File: src/rtl/lsp_prev_compose_pkg.sv
// Shared constants and state encoding for the LSP previous-frame extract/compose blocks.
package lsp_prev_compose_pkg;
  localparam int M     = 10;  // LSP order
  localparam int MA_NP = 4;   // MA predictor order
  localparam int J_W   = 4;   // element index field in scratch/constant addresses
  localparam int K_W   = 2;   // predictor index field

  typedef enum logic [2:0] {
    IDLE   = 3'd0,
    RD_ELE = 3'd1,
    MULT   = 3'd2,
    MAC    = 3'd3,
    WRITE  = 3'd4
  } state_t;
endpackage

File: src/rtl/lsp_prev_compose.sv
// Rebuilds lsp[j] = extract_h(L_mult(lsp_ele[j], fg_sum[j]) + sum_k L_mac(freq_prev[k][j], fg[k][j])).
module lsp_prev_compose
  import lsp_prev_compose_pkg::*;
(
  input  logic        clk,
  input  logic        reset,
  input  logic        start,
  output logic        done,
  input  logic [11:0] lspele,
  input  logic [11:0] freq_prev,
  input  logic [11:0] lsp,
  input  logic [11:0] fgAddr,
  input  logic [11:0] fg_sumAddr,
  output logic [11:0] readAddr,
  input  logic [31:0] readIn,
  output logic [11:0] writeAddr,
  output logic [31:0] writeOut,
  output logic        writeEn,
  output logic [11:0] constantMemAddr,
  input  logic [31:0] constantMemIn,
  output logic [15:0] L_mult_a,
  output logic [15:0] L_mult_b,
  input  logic [31:0] L_mult_in,
  output logic [15:0] L_mac_a,
  output logic [15:0] L_mac_b,
  output logic [31:0] L_mac_c,
  input  logic [31:0] L_mac_in
);

  state_t           state, state_nx;
  logic [J_W-1:0]   j, j_nx;
  logic [K_W-1:0]   k, k_nx, k_inc;
  logic [31:0]      L_acc, L_acc_nx;

  // Base low bits are replaced by the j/k fields, and only the low data halves are used.
  logic unused_bits;
  assign unused_bits = ^{readIn[31:16], constantMemIn[31:16], lspele[3:0], freq_prev[5:0],
                         lsp[3:0], fgAddr[5:0], fg_sumAddr[3:0]};

  assign k_inc = k + 2'd1;

  always_ff @(posedge clk) begin
    if (!reset) begin
      state <= IDLE;
      j     <= '0;
      k     <= '0;
      L_acc <= '0;
    end else begin
      state <= state_nx;
      j     <= j_nx;
      k     <= k_nx;
      L_acc <= L_acc_nx;
    end
  end

  always_comb begin
    state_nx        = state;
    j_nx            = j;
    k_nx            = k;
    L_acc_nx        = L_acc;
    done            = 1'b0;
    readAddr        = '0;
    writeAddr       = '0;
    writeOut        = '0;
    writeEn         = 1'b0;
    constantMemAddr = '0;
    L_mult_a        = '0;
    L_mult_b        = '0;
    L_mac_a         = '0;
    L_mac_b         = '0;
    L_mac_c         = '0;
    case (state)
      IDLE: begin
        j_nx = '0;
        if (start) state_nx = RD_ELE;
      end
      RD_ELE: begin
        if (j == J_W'(M)) begin
          done     = 1'b1;
          j_nx     = '0;
          state_nx = IDLE;
        end else begin
          readAddr        = {lspele[11:4], j};
          constantMemAddr = {fg_sumAddr[11:4], j};
          state_nx        = MULT;
        end
      end
      MULT: begin
        L_mult_a        = readIn[15:0];
        L_mult_b        = constantMemIn[15:0];
        L_acc_nx        = L_mult_in;
        k_nx            = '0;
        readAddr        = {freq_prev[11:6], 2'd0, j};
        constantMemAddr = {fgAddr[11:6], 2'd0, j};
        state_nx        = MAC;
      end
      MAC: begin
        L_mac_a  = readIn[15:0];
        L_mac_b  = constantMemIn[15:0];
        L_mac_c  = L_acc;
        L_acc_nx = L_mac_in;
        if (k == K_W'(MA_NP - 1)) begin
          state_nx = WRITE;
        end else begin
          // Prefetch the next history/table pair so data lands with the next MAC cycle.
          k_nx            = k_inc;
          readAddr        = {freq_prev[11:6], k_inc, j};
          constantMemAddr = {fgAddr[11:6], k_inc, j};
        end
      end
      WRITE: begin
        writeAddr = {lsp[11:4], j};
        writeOut  = {16'h0000, L_acc[31:16]};
        writeEn   = 1'b1;
        j_nx      = j + 4'd1;
        state_nx  = RD_ELE;
      end
      default: state_nx = IDLE;
    endcase
  end

endmodule
File: config.mk
export PLATFORM = ihp-sg13g2
export DESIGN_NAME = lsp_prev_compose
export DESIGN_NICKNAME = d
export VERILOG_FILES = /design/src/rtl/lsp_prev_compose_pkg.sv /design/src/rtl/lsp_prev_compose.sv
export SDC_FILE = /design/constraint.sdc
export NUM_CORES = 1
export LEC_CHECK = 0
export ABC_AREA = 1
export BUFFER_PORTS_ARGS = -buffer_cell sg13g2_buf_2
export CORE_ASPECT_RATIO = 0.75
export CORE_MARGIN = 24
export CORE_UTILIZATION = 38
export DETAILED_ROUTE_END_ITERATION = 8
export PLACE_DENSITY_LB_ADDON = 0.2
export SYNTH_ARGS = -nofsm -noshare
export SYNTH_HDL_FRONTEND = slang
export SYNTH_SLANG_ARGS = --single-unit
File: constraint.sdc
create_clock -name clk -period 1.3 [get_ports clk]
set_clock_uncertainty 0.2 [all_clocks]
set_input_delay 0.065 -clock clk [delete_from_list [all_inputs] [get_ports clk]]
set_output_delay 0.065 -clock clk [all_outputs]
set_load 0.02 [all_outputs]
=== Yosys cells after proc, flatten, opt, wreduce, memory -nomap -nowiden ===
Cells that the tools add are included.

* Output and inout port bits: 166
* Latch bits: 0
* ROM bits: 0
* Flip-flop bits (word level): 41
* Input bits: 191
* Memories: 0
* Memory bits (writable): 0

* Bitwise gates (word level): 0
* Reductions and logical operators: 6
* Divide/modulo/power cells: 0
* $lt $le $gt $ge: 0
* Equality and inequality tests: 10
* Muxes and demuxes: 25
* Shift operators: 0
* $add $sub $neg: 2
* Multipliers: 0

{| class="wikitable"
|+ Operator list
! cell !! count
|-
| $mux W16 || 5
|-
| $pmux W12 S3 || 2
|-
| $pmux W32 S2 || 1
|-
| $mux W12 || 5
|-
| $mux W32 || 1
|-
| $pmux W3 S5 || 1
|-
| $pmux W4 S3 || 1
|-
| $ne A2 B2 Y1 const B || 4
|-
| $eq A3 B2 Y1 const B || 2
|-
| $mux W3 || 2
|-
| $reduce_and A2 Y1 || 3
|-
| $add A4 B1 Y4 const B || 1
|-
| $eq A4 B4 Y1 const B || 1
|-
| $mux W2 || 2
|-
| $mux W4 || 1
|-
| $pmux W2 S2 || 1
|-
| $eq A3 B1 Y1 const B || 1
|-
| $eq A3 B3 Y1 const B || 1
|-
| $logic_not A3 Y1 || 1
|-
| $mux W1 || 3
|-
| $reduce_bool A3 Y1 || 1
|-
| $add A2 B1 Y2 const B || 1
|-
| $eq A2 B2 Y1 const B || 1
|-
| $reduce_bool A2 Y1 || 1
|}

=== Logic depth before layout (Yosys ltp) ===
Gate-level depths: netlist of run 1.

* Word-level depth: 3
* Mapped depth: 7

=== Least setup slack after synthesis of run 1 ===
Ideal clock, no wire load.

* Path type: flip-flop to output port
* From: register state[1]
* To: output port readAddr[0]
* Buffers on the path: 2
* Arrival: 1.058 ns
* Cell stages (with the launch flop): 7
* Path slack: -0.023 ns
* Cells stage by stage: dfrbpq_1 -> inv_1 -> nor2_1 -> nand2_1 -> buf_1 -> a21oi_1 -> buf_1

* Longest elaborated chain between the ends: 2

{| class="wikitable"
|+ Ends and longest elaborated chain
! element !! line !! text
|-
| start, declared || lsp_prev_compose.sv:30 || <nowiki>state_t state, state_nx;</nowiki>
|-
| start signal, assigned || lsp_prev_compose.sv:49 || <nowiki>state <= state_nx;</nowiki>
|-
| $eq A3 B2 Y1 / $eq A3 B1 Y1 (equally long branches) || lsp_prev_compose.sv:72 || <nowiki>case (state)</nowiki>
|-
| $pmux W12 S3 * || lsp_prev_compose.sv:72 ||
|-
| end, declared || lsp_prev_compose.sv:14 || <nowiki>output logic [11:0] readAddr,</nowiki>
|}

Mark *: on every way between the ends. The rest lies on a longest branch, timed or not.

=== Worst setup path after layout of run 1 ===
* From: register state[0]
* To: output port L_mac_a[9]

* Longest elaborated chain between the ends: 2

{| class="wikitable"
|+ Ends and longest elaborated chain
! element !! line !! text
|-
| $eq A3 B2 Y1 || lsp_prev_compose.sv:72 ||
|-
| $mux W16 || lsp_prev_compose.sv:72 ||
|-
| end, declared || lsp_prev_compose.sv:24 || <nowiki>output logic [15:0] L_mac_a,</nowiki>
|}

Every way passes these cells.

==> impl_metrics.toml, run 1 <==
[outcome]
outcome = "complete, but fails checks"
violations = "negative setup slack"

[cts]
cts_buffers = 9
clockBufferDepth = 2
clk_transition_reported_paths_ns = 0.05
clock_latency_ns = 0.24
h-tree-depth = 3
cts_tree = "done"
clock_sinks = 41
root_buffer = "buf_4"

[layout]
syn2layout_area_growth_pct = 125
nNetsFinal = 1124
multi_input_area_sq_um = 2920
num_antenna_cells = 0
drive_above_1_share_pct = 50.2
final_cell_count_no_fill = 938
nFillCells = 359
postLayoutCoreUtil_pct = 89.4
seqCellArea_sq_um = 2020
final_cell_mix = "buf_2, buf_8, inv_1"
final_common_cell = "buf_2"

[global_routing]
grt_pass1_wl_mm = 34.8
overflow = 0
grt_max_degree = 9
first_global_vias = 4535
grt_use_total_pct = 11.4
antenna_found_initial = 0

[synth]
synth_area_sq_um = 5330
netlist_instances = 475
postSynthAreaPerCell_sq_um = 11.2
yosys_warnings = 1
ys_seq_elements = 41
yosysSeqAreaShare_pct = 37.7
yosysUniqueCellTypes = 19

[die]
fp.dieW_um = 185
tapCellCount = 0
core-area_sq_um = 13400
start_util_pct = 39.8
num_rows = 26
ios = 357
die_h_um = 151
dieArea_sq_um = 27800

[timing]
fin_crit_sh_pct = 109
worst_pin_slew_ns = 0.183
min_period_ns = 1.41
setup_viol = 146
relSlewSlack_pct = 92.7
max_freq_mhz = 707
hold_viol = 0
layout_setup_ws_ns = -0.114
rsz0062_at_grt = "yes"
drv_fanout = 0
maxSlewViolCount = 0

[setup_path]
cp_top_family = "buffers and inverters"
crit_fanout = 8
critPathCaptureType = "primary output"
critPathRequiredTime_ns = 1.03
critPathMaxStageDelay_ns = 0.21
critPathLaunchType = "register"
worstSetupStartpoint = "state[0]"
worstPathCellList = "inv_4 -> buf_2 -> nor2_2 -> inv_4 -> buf_16 -> buf_16 -> nor2_2 -> buf_8"
r2r-start = "state[2]"
worstPathBufferInverterCount = 6
crit_type = "register to primary output"
arrival_ns = 1.15
cp_slowest_cell = "dfrbpq_2"

[hold_path]
min_path_type = "register to register"
hp-start = "k[1]"

[pwr]
p_total_mw = 4.42
power_density_nw_per_um2 = 369
max-vdd-ir-drop_mv = 6.97
power_leakage_nw = 260

[routing]
viasPerCell = 5.50
finalWirelength_mm = 30.1
ant_nets = 0
route.vias.total = 5155
metal3_wirelength_mm = 11.8
post_drt_wl_per_cell_um = 32.1
wl_metal2_mm = 15.8
wl_metal4_mm = 2.49
firstDrtPassIters = 4
drt-initial-drc-count = 571
drc_errors = 0

[placement]
place.gp.congestion = 0.658
dp.cells = 825
post-place-ws_ns = -0.0358
place_hpwl_mm = 19.1
portBuffers = 284

[job]
drv_cap = 0
==> per-layer routing <==
layer	vias to the layer above	share of wire [%]	GRT usage [%]
Metal3	347	39	17.1
Metal2	2455	52	30.2
Metal5	-	0.053	0
Metal4	5	8.3	0.0997
Metal1	2348	-	-
==> cell families after synthesis <==
group | count (synthesis) | synth area share (%)
AOI/OAI and AO/OA | 89 | 16.2
buffers and inverters | 127 | 14.9
DFF | 41 | 37.7
other | 2 | 0.273
and+or+nand+nor | 216 | 31.0
==> through the flow <==
stage	setup TNS, ns	hold WS, ns	area [sq um]
floorplan	-0.0451	-0.0479	5730
global placement	0	0.0435	8440
detailed placement	-0.0375	0.0446	8440
CTS	-4.37	0.143	10300
global route	-19.59	0.152	12000
finish	-7.67	0.135	12000
==> state kept, by name, indices dropped and copies added (netlist names) <==
register	flops
j	4
L_acc	32
state	3
k	2
==> synth_stat cells <==
cell | n | area [sq um]
nand4_1 | 1 | 10.9
dfrbpq_1 | 41 | 2010
nand2b_1 | 1 | 9.07
nand2_2 | 1 | 10.9
nand2_1 | 61 | 443
a21oi_1 | 39 | 354
nor3_1 | 3 | 27.2
nor2_2 | 1 | 10.9
nor2b_1 | 25 | 227
buf_2 | 7 | 63.5
tielo | 1 | 7.26
nand3b_1 | 1 | 12.7
o21ai_1 | 19 | 172
a22oi_1 | 31 | 336
tiehi | 1 | 7.26
inv_1 | 79 | 430
nor2_1 | 115 | 835
buf_1 | 41 | 298
nand3_1 | 7 | 63.5
==> cell type report <==
class                      count  share of cell area (%)
multi-input combinational    305                    24.3
tie                           57                    3.45
sequential                    41                    16.9
clock inverter                 7                   0.318
inverter                      79                    3.85
clock buffer                   9                    1.09
timing repair buffer         440                    50.1
==> repair_timing <==
| item | CTS | global route |
|---|---|---|
| setup buffers | 19 | 16 |
| pin swaps | 9 | 29 |
| hold buffers | 66 | 0 |
| resized for setup | 89 | 198 |
| setup endpoints to repair | 149 | 172 |
| hold endpoints to repair | 39 | 0 |
==> report_power, final <==
part,switching (mW),total (mW),internal [mW]
clock,0.340,0.611,0.271
combinational,0.917,1.85,0.938
sequential,0.0612,1.95,1.89
==> worst min-delay path: stages, from the launching register on <==
cell      delay [ns]
dfrbpq_1        0.21
nand4_1         0.06
nor2_1          0.04
==> worst paths after layout <==
check               endpoint  slack [ns]  cells past startpoint
setup / recovery  L_mac_a[9]       -0.11                      8
hold reg to reg     state[2]        0.13                      2
setup reg to reg   L_acc[10]           0                      7
hold / removal      state[2]        0.13                      2
(Power assumes the default switching activity.)
==> inputs of run 2 (changes only) <==
--- a/config.mk
+++ b/config.mk
@@ -5,11 +5,10 @@
 export SDC_FILE = /design/constraint.sdc
 export NUM_CORES = 1
 export LEC_CHECK = 0
-export ABC_AREA = 1
-export BUFFER_PORTS_ARGS = -buffer_cell sg13g2_buf_2
+export BUFFER_PORTS_ARGS = -buffer_cell sg13g2_buf_4
 export CORE_ASPECT_RATIO = 0.75
 export CORE_MARGIN = 24
-export CORE_UTILIZATION = 38
+export CORE_UTILIZATION = 41
 export DETAILED_ROUTE_END_ITERATION = 8
 export PLACE_DENSITY_LB_ADDON = 0.2
 export SYNTH_ARGS = -nofsm -noshare
==> impl_metrics.toml, run 2 <==
[synth]
synthTopCellsByArea = "dfrbpq_1, and2_1, mux2_1"
synth_flop_cell = "dfrbpq_1"
ys_seq_elements = 41
yosysSeqAreaShare_pct = 31.6
netlist_instances = 450
yosysUniqueCellTypes = 33
synth_common_cells = "and2_1, nand2_1, a21oi_1, dfrbpq_1"
yosysTopAreaCell = "dfrbpq_1"
yosysTopAreaCellShare_pct = 31.6
synth_most_common_cell = "and2_1"
postSynthAreaPerCell_sq_um = 14.1
synth_area_sq_um = 6350
yosys_warnings = 1

[pwr]
power_leakage_nw = 300
max-vdd-ir-drop_mv = 7.83
power_switching_mw = 0.802
p_seq_share_pct = 47.9
internal-power_mw = 2.95
switching_share_pct = 21.3
clockPowerShare_pct = 23.3
p_comb_share_pct = 28.8
power_density_nw_per_um2 = 281

[setup_path]
cp_slowest_cell = "and2_2"
crit_type = "register to primary output"
r2r-start = "state[1]"
critPathCaptureType = "primary output"
regToRegSetupSlack_ns = -0.05
worstSetupPathDepth = 6
worstSetupStartpoint = "state[1]"
worstPathCellList = "nor2b_2 -> and2_2 -> buf_16 -> buf_16 -> and2_1 -> buf_8"
arrival_ns = 1.14
worstPathBufferInverterCount = 3
crit_fanout = 8
cp_top_family = "simple AND/OR/NAND/NOR gates"
critPathMaxStageDelay_ns = 0.22
critPathRequiredTime_ns = 1.03
cpMostUsedCell = "buf_16"
critPathLaunchType = "register"
worst-r2r-cell-count = 7

[die]
ios = 357
start_util_pct = 43.4
num_rows = 27
die_h_um = 156
tapCellCount = 0
fp.dieW_um = 192
dieArea_sq_um = 29900
core-area_sq_um = 14600

[routing]
finalWirelength_mm = 29.9
viasPerCell = 5.35
drc_errors = 0
firstDrtPassIters = 4
route.vias.total = 4769
drt-initial-drc-count = 356
ant_nets = 0
post_drt_wl_per_cell_um = 33.5

[global_routing]
grt_pass1_wl_mm = 36.9
first_global_vias = 4596
overflow = 0
antenna_found_initial = 0
grt_max_degree = 9
grt_use_total_pct = 11.3

[placement]
dp.cells = 792
portBuffers = 284
placed_area_sq_um = 10500
place.gp.congestion = 0.623
place_hpwl_mm = 20.4

[outcome]
violations = "negative setup slack"
outcome = "complete, but fails checks"

[layout]
largest_reg_flops = 32
final_cell_count_no_fill = 892
nNetsFinal = 1078
regMostFlops = "L_acc"
largestRegisters = "L_acc: 32 flops, j: 4 flops, state: 3 flops"
drive_above_1_share_pct = 44.1
fin_area_sq_um = 13400
final_cell_mix = "buf_4, buf_8, and2_1"
syn2layout_area_growth_pct = 110
num_antenna_cells = 0
final_common_cell = "buf_4"

[timing]
worst_pin_slew_ns = 0.176
layout_setup_ws_ns = -0.108
drv_fanout = 0
max_freq_mhz = 710
fin_crit_sh_pct = 108
maxSlewViolCount = 0
setup_viol = 129
hold_viol = 0
rsz0062_at_grt = "yes"
relSlewSlack_pct = 93.0
min_period_ns = 1.41

[cts]
clk_transition_reported_paths_ns = 0.03
h-tree-depth = 3
cts_buffers = 9
clock_latency_ns = 0.17
root_buffer = "buf_8"
clockBufferDepth = 2
clock_sinks = 41
cts_tree = "done"

[hold_path]
min_path_type = "primary input to register"
hp-start = "L_mult_in[22]"
hold_depth = 4

[job]
drv_cap = 0
## run 2: cell types whose count changed after synthesis, sizes merged, moves of 5 or more
cell / delta
mux2: +32
nor2b: -24
a22oi: -30
and2: +125
nor2: -105
buf: +8
nand2b: +31
a21o: +5
nand2: -13
nor3: +5
inv: -60
## run 2: layer usage
metal | up-vias | wire length, um | share of wire, % | track usage, %
Metal5 | - | 0 | 0 | 0
Metal4 | 0 | 1250 | 4.2 | 0.121
Metal3 | 184 | 11100 | 37 | 16.0
Metal2 | 2319 | 17600 | 59 | 30.6
Metal1 | 2266 | - | - | -
## run 2: repair_timing
action	in CTS	in global routing
endpoints found under the hold margin	32	1
hold buffers	54	1
setup buffers	18	13
pin swaps	19	55
resized for setup	69	135
setup endpoints to repair	134	164
## run 2: worst reg2reg max path: cells and delay by family, from the launching register on
family	cells	stage delay (ns)
AO/OA/AOI/OAI	1	0.12
buffers and inverters	4	0.44
flip-flops	1	0.19
AND/OR/NAND/NOR	2	0.26
## run 2: power by group through the flow
stage / Clock, mW / Sequential, mW / Combinational (mW)
2_1_floorplan: 0 / 1.80 / 0.421
3_3_place_gp: 0 / 1.81 / 0.753
3_5_place_dp: 0 / 1.81 / 0.769
4_1_cts: 0.876 / 1.80 / 0.907
5_1_grt: 0.928 / 1.80 / 1.14
6_report: 0.875 / 1.80 / 1.08
## run 2: worst paths after layout
kind	to
setup reg to reg	L_acc[4]
hold / removal	L_acc[22]
setup / recovery	L_mac_c[25]
hold reg to reg	L_acc[13]
## run 2: cell type report
type / instances / area (sq um)
Clock inverter: 7 / 38.1
Timing Repair Buffer: 427 / 7240
Multi-Input combinational cell: 332 / 3340
Inverter: 19 / 114
Fill cell: 369 / 1280
Sequential cell: 41 / 2010
Clock buffer: 9 / 212
Tie cell: 57 / 414
## run 2: logic make-up (layout without fill, tap and decap cells)
logic type | count (synthesis) | count (layout) | share of synthesized area (%)
flip-flops | 41 | 41 | 31.6
other | 2 | 57 | 0.229
AND/OR/NAND/NOR | 233 | 233 | 32.1
buffers and inverters | 75 | 462 | 16.7
AO/OA/AOI/OAI | 66 | 66 | 10.0
XOR/XNOR | 1 | 1 | 0.229
multiplexers | 32 | 32 | 9.14
## run 2: per-stage QoR
stage                     total power, mW  hold WS, ns  util [%]  TNS [ns]  worst slack [ns]
after CTS                            3.58     0.000137      83.6     -3.28           -0.0620
after global routing                 3.87       0.0195      91.3    -15.58            -0.178
after detailed placement             2.58       0.0462      71.5         0            0.0202
after floorplan                      2.22      -0.0479         -         0            0.0714
final                                3.76       0.0211      91.3     -7.59            -0.108
after global placement               2.56       0.0388      71.5         0            0.0500
==> inputs of run 3 (changes only) <==
--- a/config.mk
+++ b/config.mk
@@ -10,7 +10,7 @@
 export CORE_MARGIN = 24
 export CORE_UTILIZATION = 41
 export DETAILED_ROUTE_END_ITERATION = 8
-export PLACE_DENSITY_LB_ADDON = 0.2
+export PLACE_DENSITY = 0.85
 export SYNTH_ARGS = -nofsm -noshare
 export SYNTH_HDL_FRONTEND = slang
 export SYNTH_SLANG_ARGS = --single-unit
==> impl_metrics.toml, run 3 (synthesized netlist as in run 2, its figures left out) <==
[hold_path]
holdPathEnd = "L_acc[6]"
hold_depth = 4
min_path_type = "primary input to register"
hp-start = "L_mac_in[6]"

[layout]
num_antenna_cells = 0
largestRegisters = "L_acc: 32 flops, j: 4 flops, state: 3 flops"
largest_reg_flops = 32
postLayoutCoreUtil_pct = 93.3
nNetsFinal = 1060
syn2layout_area_growth_pct = 115
regMostFlops = "L_acc"
fin_area_sq_um = 13700
drive_above_1_share_pct = 44.9
final_common_cell = "buf_4"
final_cell_mix = "buf_4, buf_8, and2_1"

[global_routing]
overflow = 0
grt_pass1_wl_mm = 38.7
antenna_found_initial = 0
grt_max_degree = 9
grt_use_total_pct = 11.9
first_global_vias = 4651

[placement]
place.gp.congestion = 0.637
place_hpwl_mm = 20.7
placed_area_sq_um = 10400
portBuffers = 284

[timing]
min_period_ns = 1.44
max_freq_mhz = 695
relSlewSlack_pct = 91.2
drv_fanout = 0
setup_tns_ns = -7.60
setup_viol = 135
worst_pin_slew_ns = 0.220
fin_crit_sh_pct = 111
maxSlewViolCount = 0
rsz0062_at_grt = "yes"
hold_viol = 0
layout_setup_ws_ns = -0.138

[setup_path]
crit_type = "register to primary output"
critPathRequiredTime_ns = 1.03
worst-r2r-cell-count = 7
r2r-start = "state[1]"
critPathLaunchType = "register"
regToRegSetupSlack_ns = -0.01
critPathCaptureType = "primary output"
crit_fanout = 8
arrival_ns = 1.17
r2r-end = "L_acc[0]"

[pwr]
p_seq_share_pct = 46.8
power_switching_mw = 0.870
internal-power_mw = 2.98
p_total_mw = 3.85
clockPowerShare_pct = 23.6
power_density_nw_per_um2 = 282
p_comb_share_pct = 29.6
power_leakage_nw = 302
switching_share_pct = 22.6
max-vdd-ir-drop_mv = 11.0

[routing]
drc_errors = 0
post_drt_wl_per_cell_um = 38.6
firstDrtPassIters = 5
ant_nets = 0
viasPerCell = 5.86
finalWirelength_mm = 33.8
drt-initial-drc-count = 593
route.vias.total = 5118

[die]
ios = 357
core-area_sq_um = 14600
die_h_um = 156
dieArea_sq_um = 29900
tapCellCount = 0
start_util_pct = 43.4
num_rows = 27
fp.dieW_um = 192

[outcome]
violations = "negative setup slack"
outcome = "complete, but fails checks"

[cts]
cts_tree = "done"
cts_buffers = 9
clock_sinks = 41
clock_latency_ns = 0.17
h-tree-depth = 3
clockBufferDepth = 2
clk_transition_reported_paths_ns = 0.03
root_buffer = "buf_8"

[job]
drv_cap = 0
run 3: cell count changes in the layout (fill, tap and decap cells not counted), sizes merged:
cell and change:
buf -9, dlygate4sd3 -9
run 3: power by group through the flow:
stage                     combinational, mW  clock (mW)  sequential, mW
after CTS                             0.910       0.888            1.79
after floorplan                       0.421           0            1.80
after global placement                0.749           0            1.81
after detailed placement              0.768           0            1.81
after global routing                   1.19       0.961            1.80
final                                  1.14       0.910            1.80
run 3: area by class of cell:
type                            count  area (sq um)
Clock buffer                        9           212
Clock inverter                      7          38.1
Fill cell                         311           985
Inverter                           19           120
Multi-Input combinational cell    332          3370
Sequential cell                    41          2010
Tie cell                           57           414
Timing Repair Buffer              409          7490
run 3: worst max path at each step:
stage	slack [ns]	end	cells after the start	start
2_1_floorplan	0.07	readAddr[0]	7	state[1]
3_3_place_gp	0.07	L_acc[14]	6	state[1]
3_5_place_dp	0.02	writeOut[15]	7	state[2]
4_1_cts	-0.05	writeOut[15]	7	state[1]
5_1_grt	-0.18	readAddr[10]	7	state[1]
6_report	-0.14	constantMemAddr[6]	7	state[1]
run 3: what timing repair did:
item                                   4_1_cts  5_1_grt
pin swaps                                   23       56
setup buffers                               17       13
resized for setup                          120      125
endpoints found under the hold margin       26        0
setup endpoints to repair                  142      179
hold buffers                                46        0
run 3: per-layer routing:
metal	vias up	GRT usage (%)	wire length [um]
Metal1	2232	-	-
Metal2	2563	31.7	18200
Metal3	321	17.3	12900
Metal4	2	0.256	2570
Metal5	-	0	10
run 3: through the flow:
| step | hold slack [ns] | worst slack [ns] | std cells |
|---|---|---|---|
| floorplan | -0.0479 | 0.0714 | 505 |
| global placement | 0.0399 | 0.0668 | 784 |
| detailed placement | 0.0415 | 0.0170 | 784 |
| CTS | 0.000193 | -0.0480 | 862 |
| global route | -0.000225 | -0.185 | 874 |
| finish | 0.00969 | -0.138 | 874 |
run 3: critical path, stage by stage (launching register included):
cell and delay [ns]:
dfrbpq_2 0.19, nor2b_2 0.17, buf_1 0.12, and2_2 0.14, buf_8 0.10, nand2_1 0.06
o21ai_1 0.07, buf_4 0.15
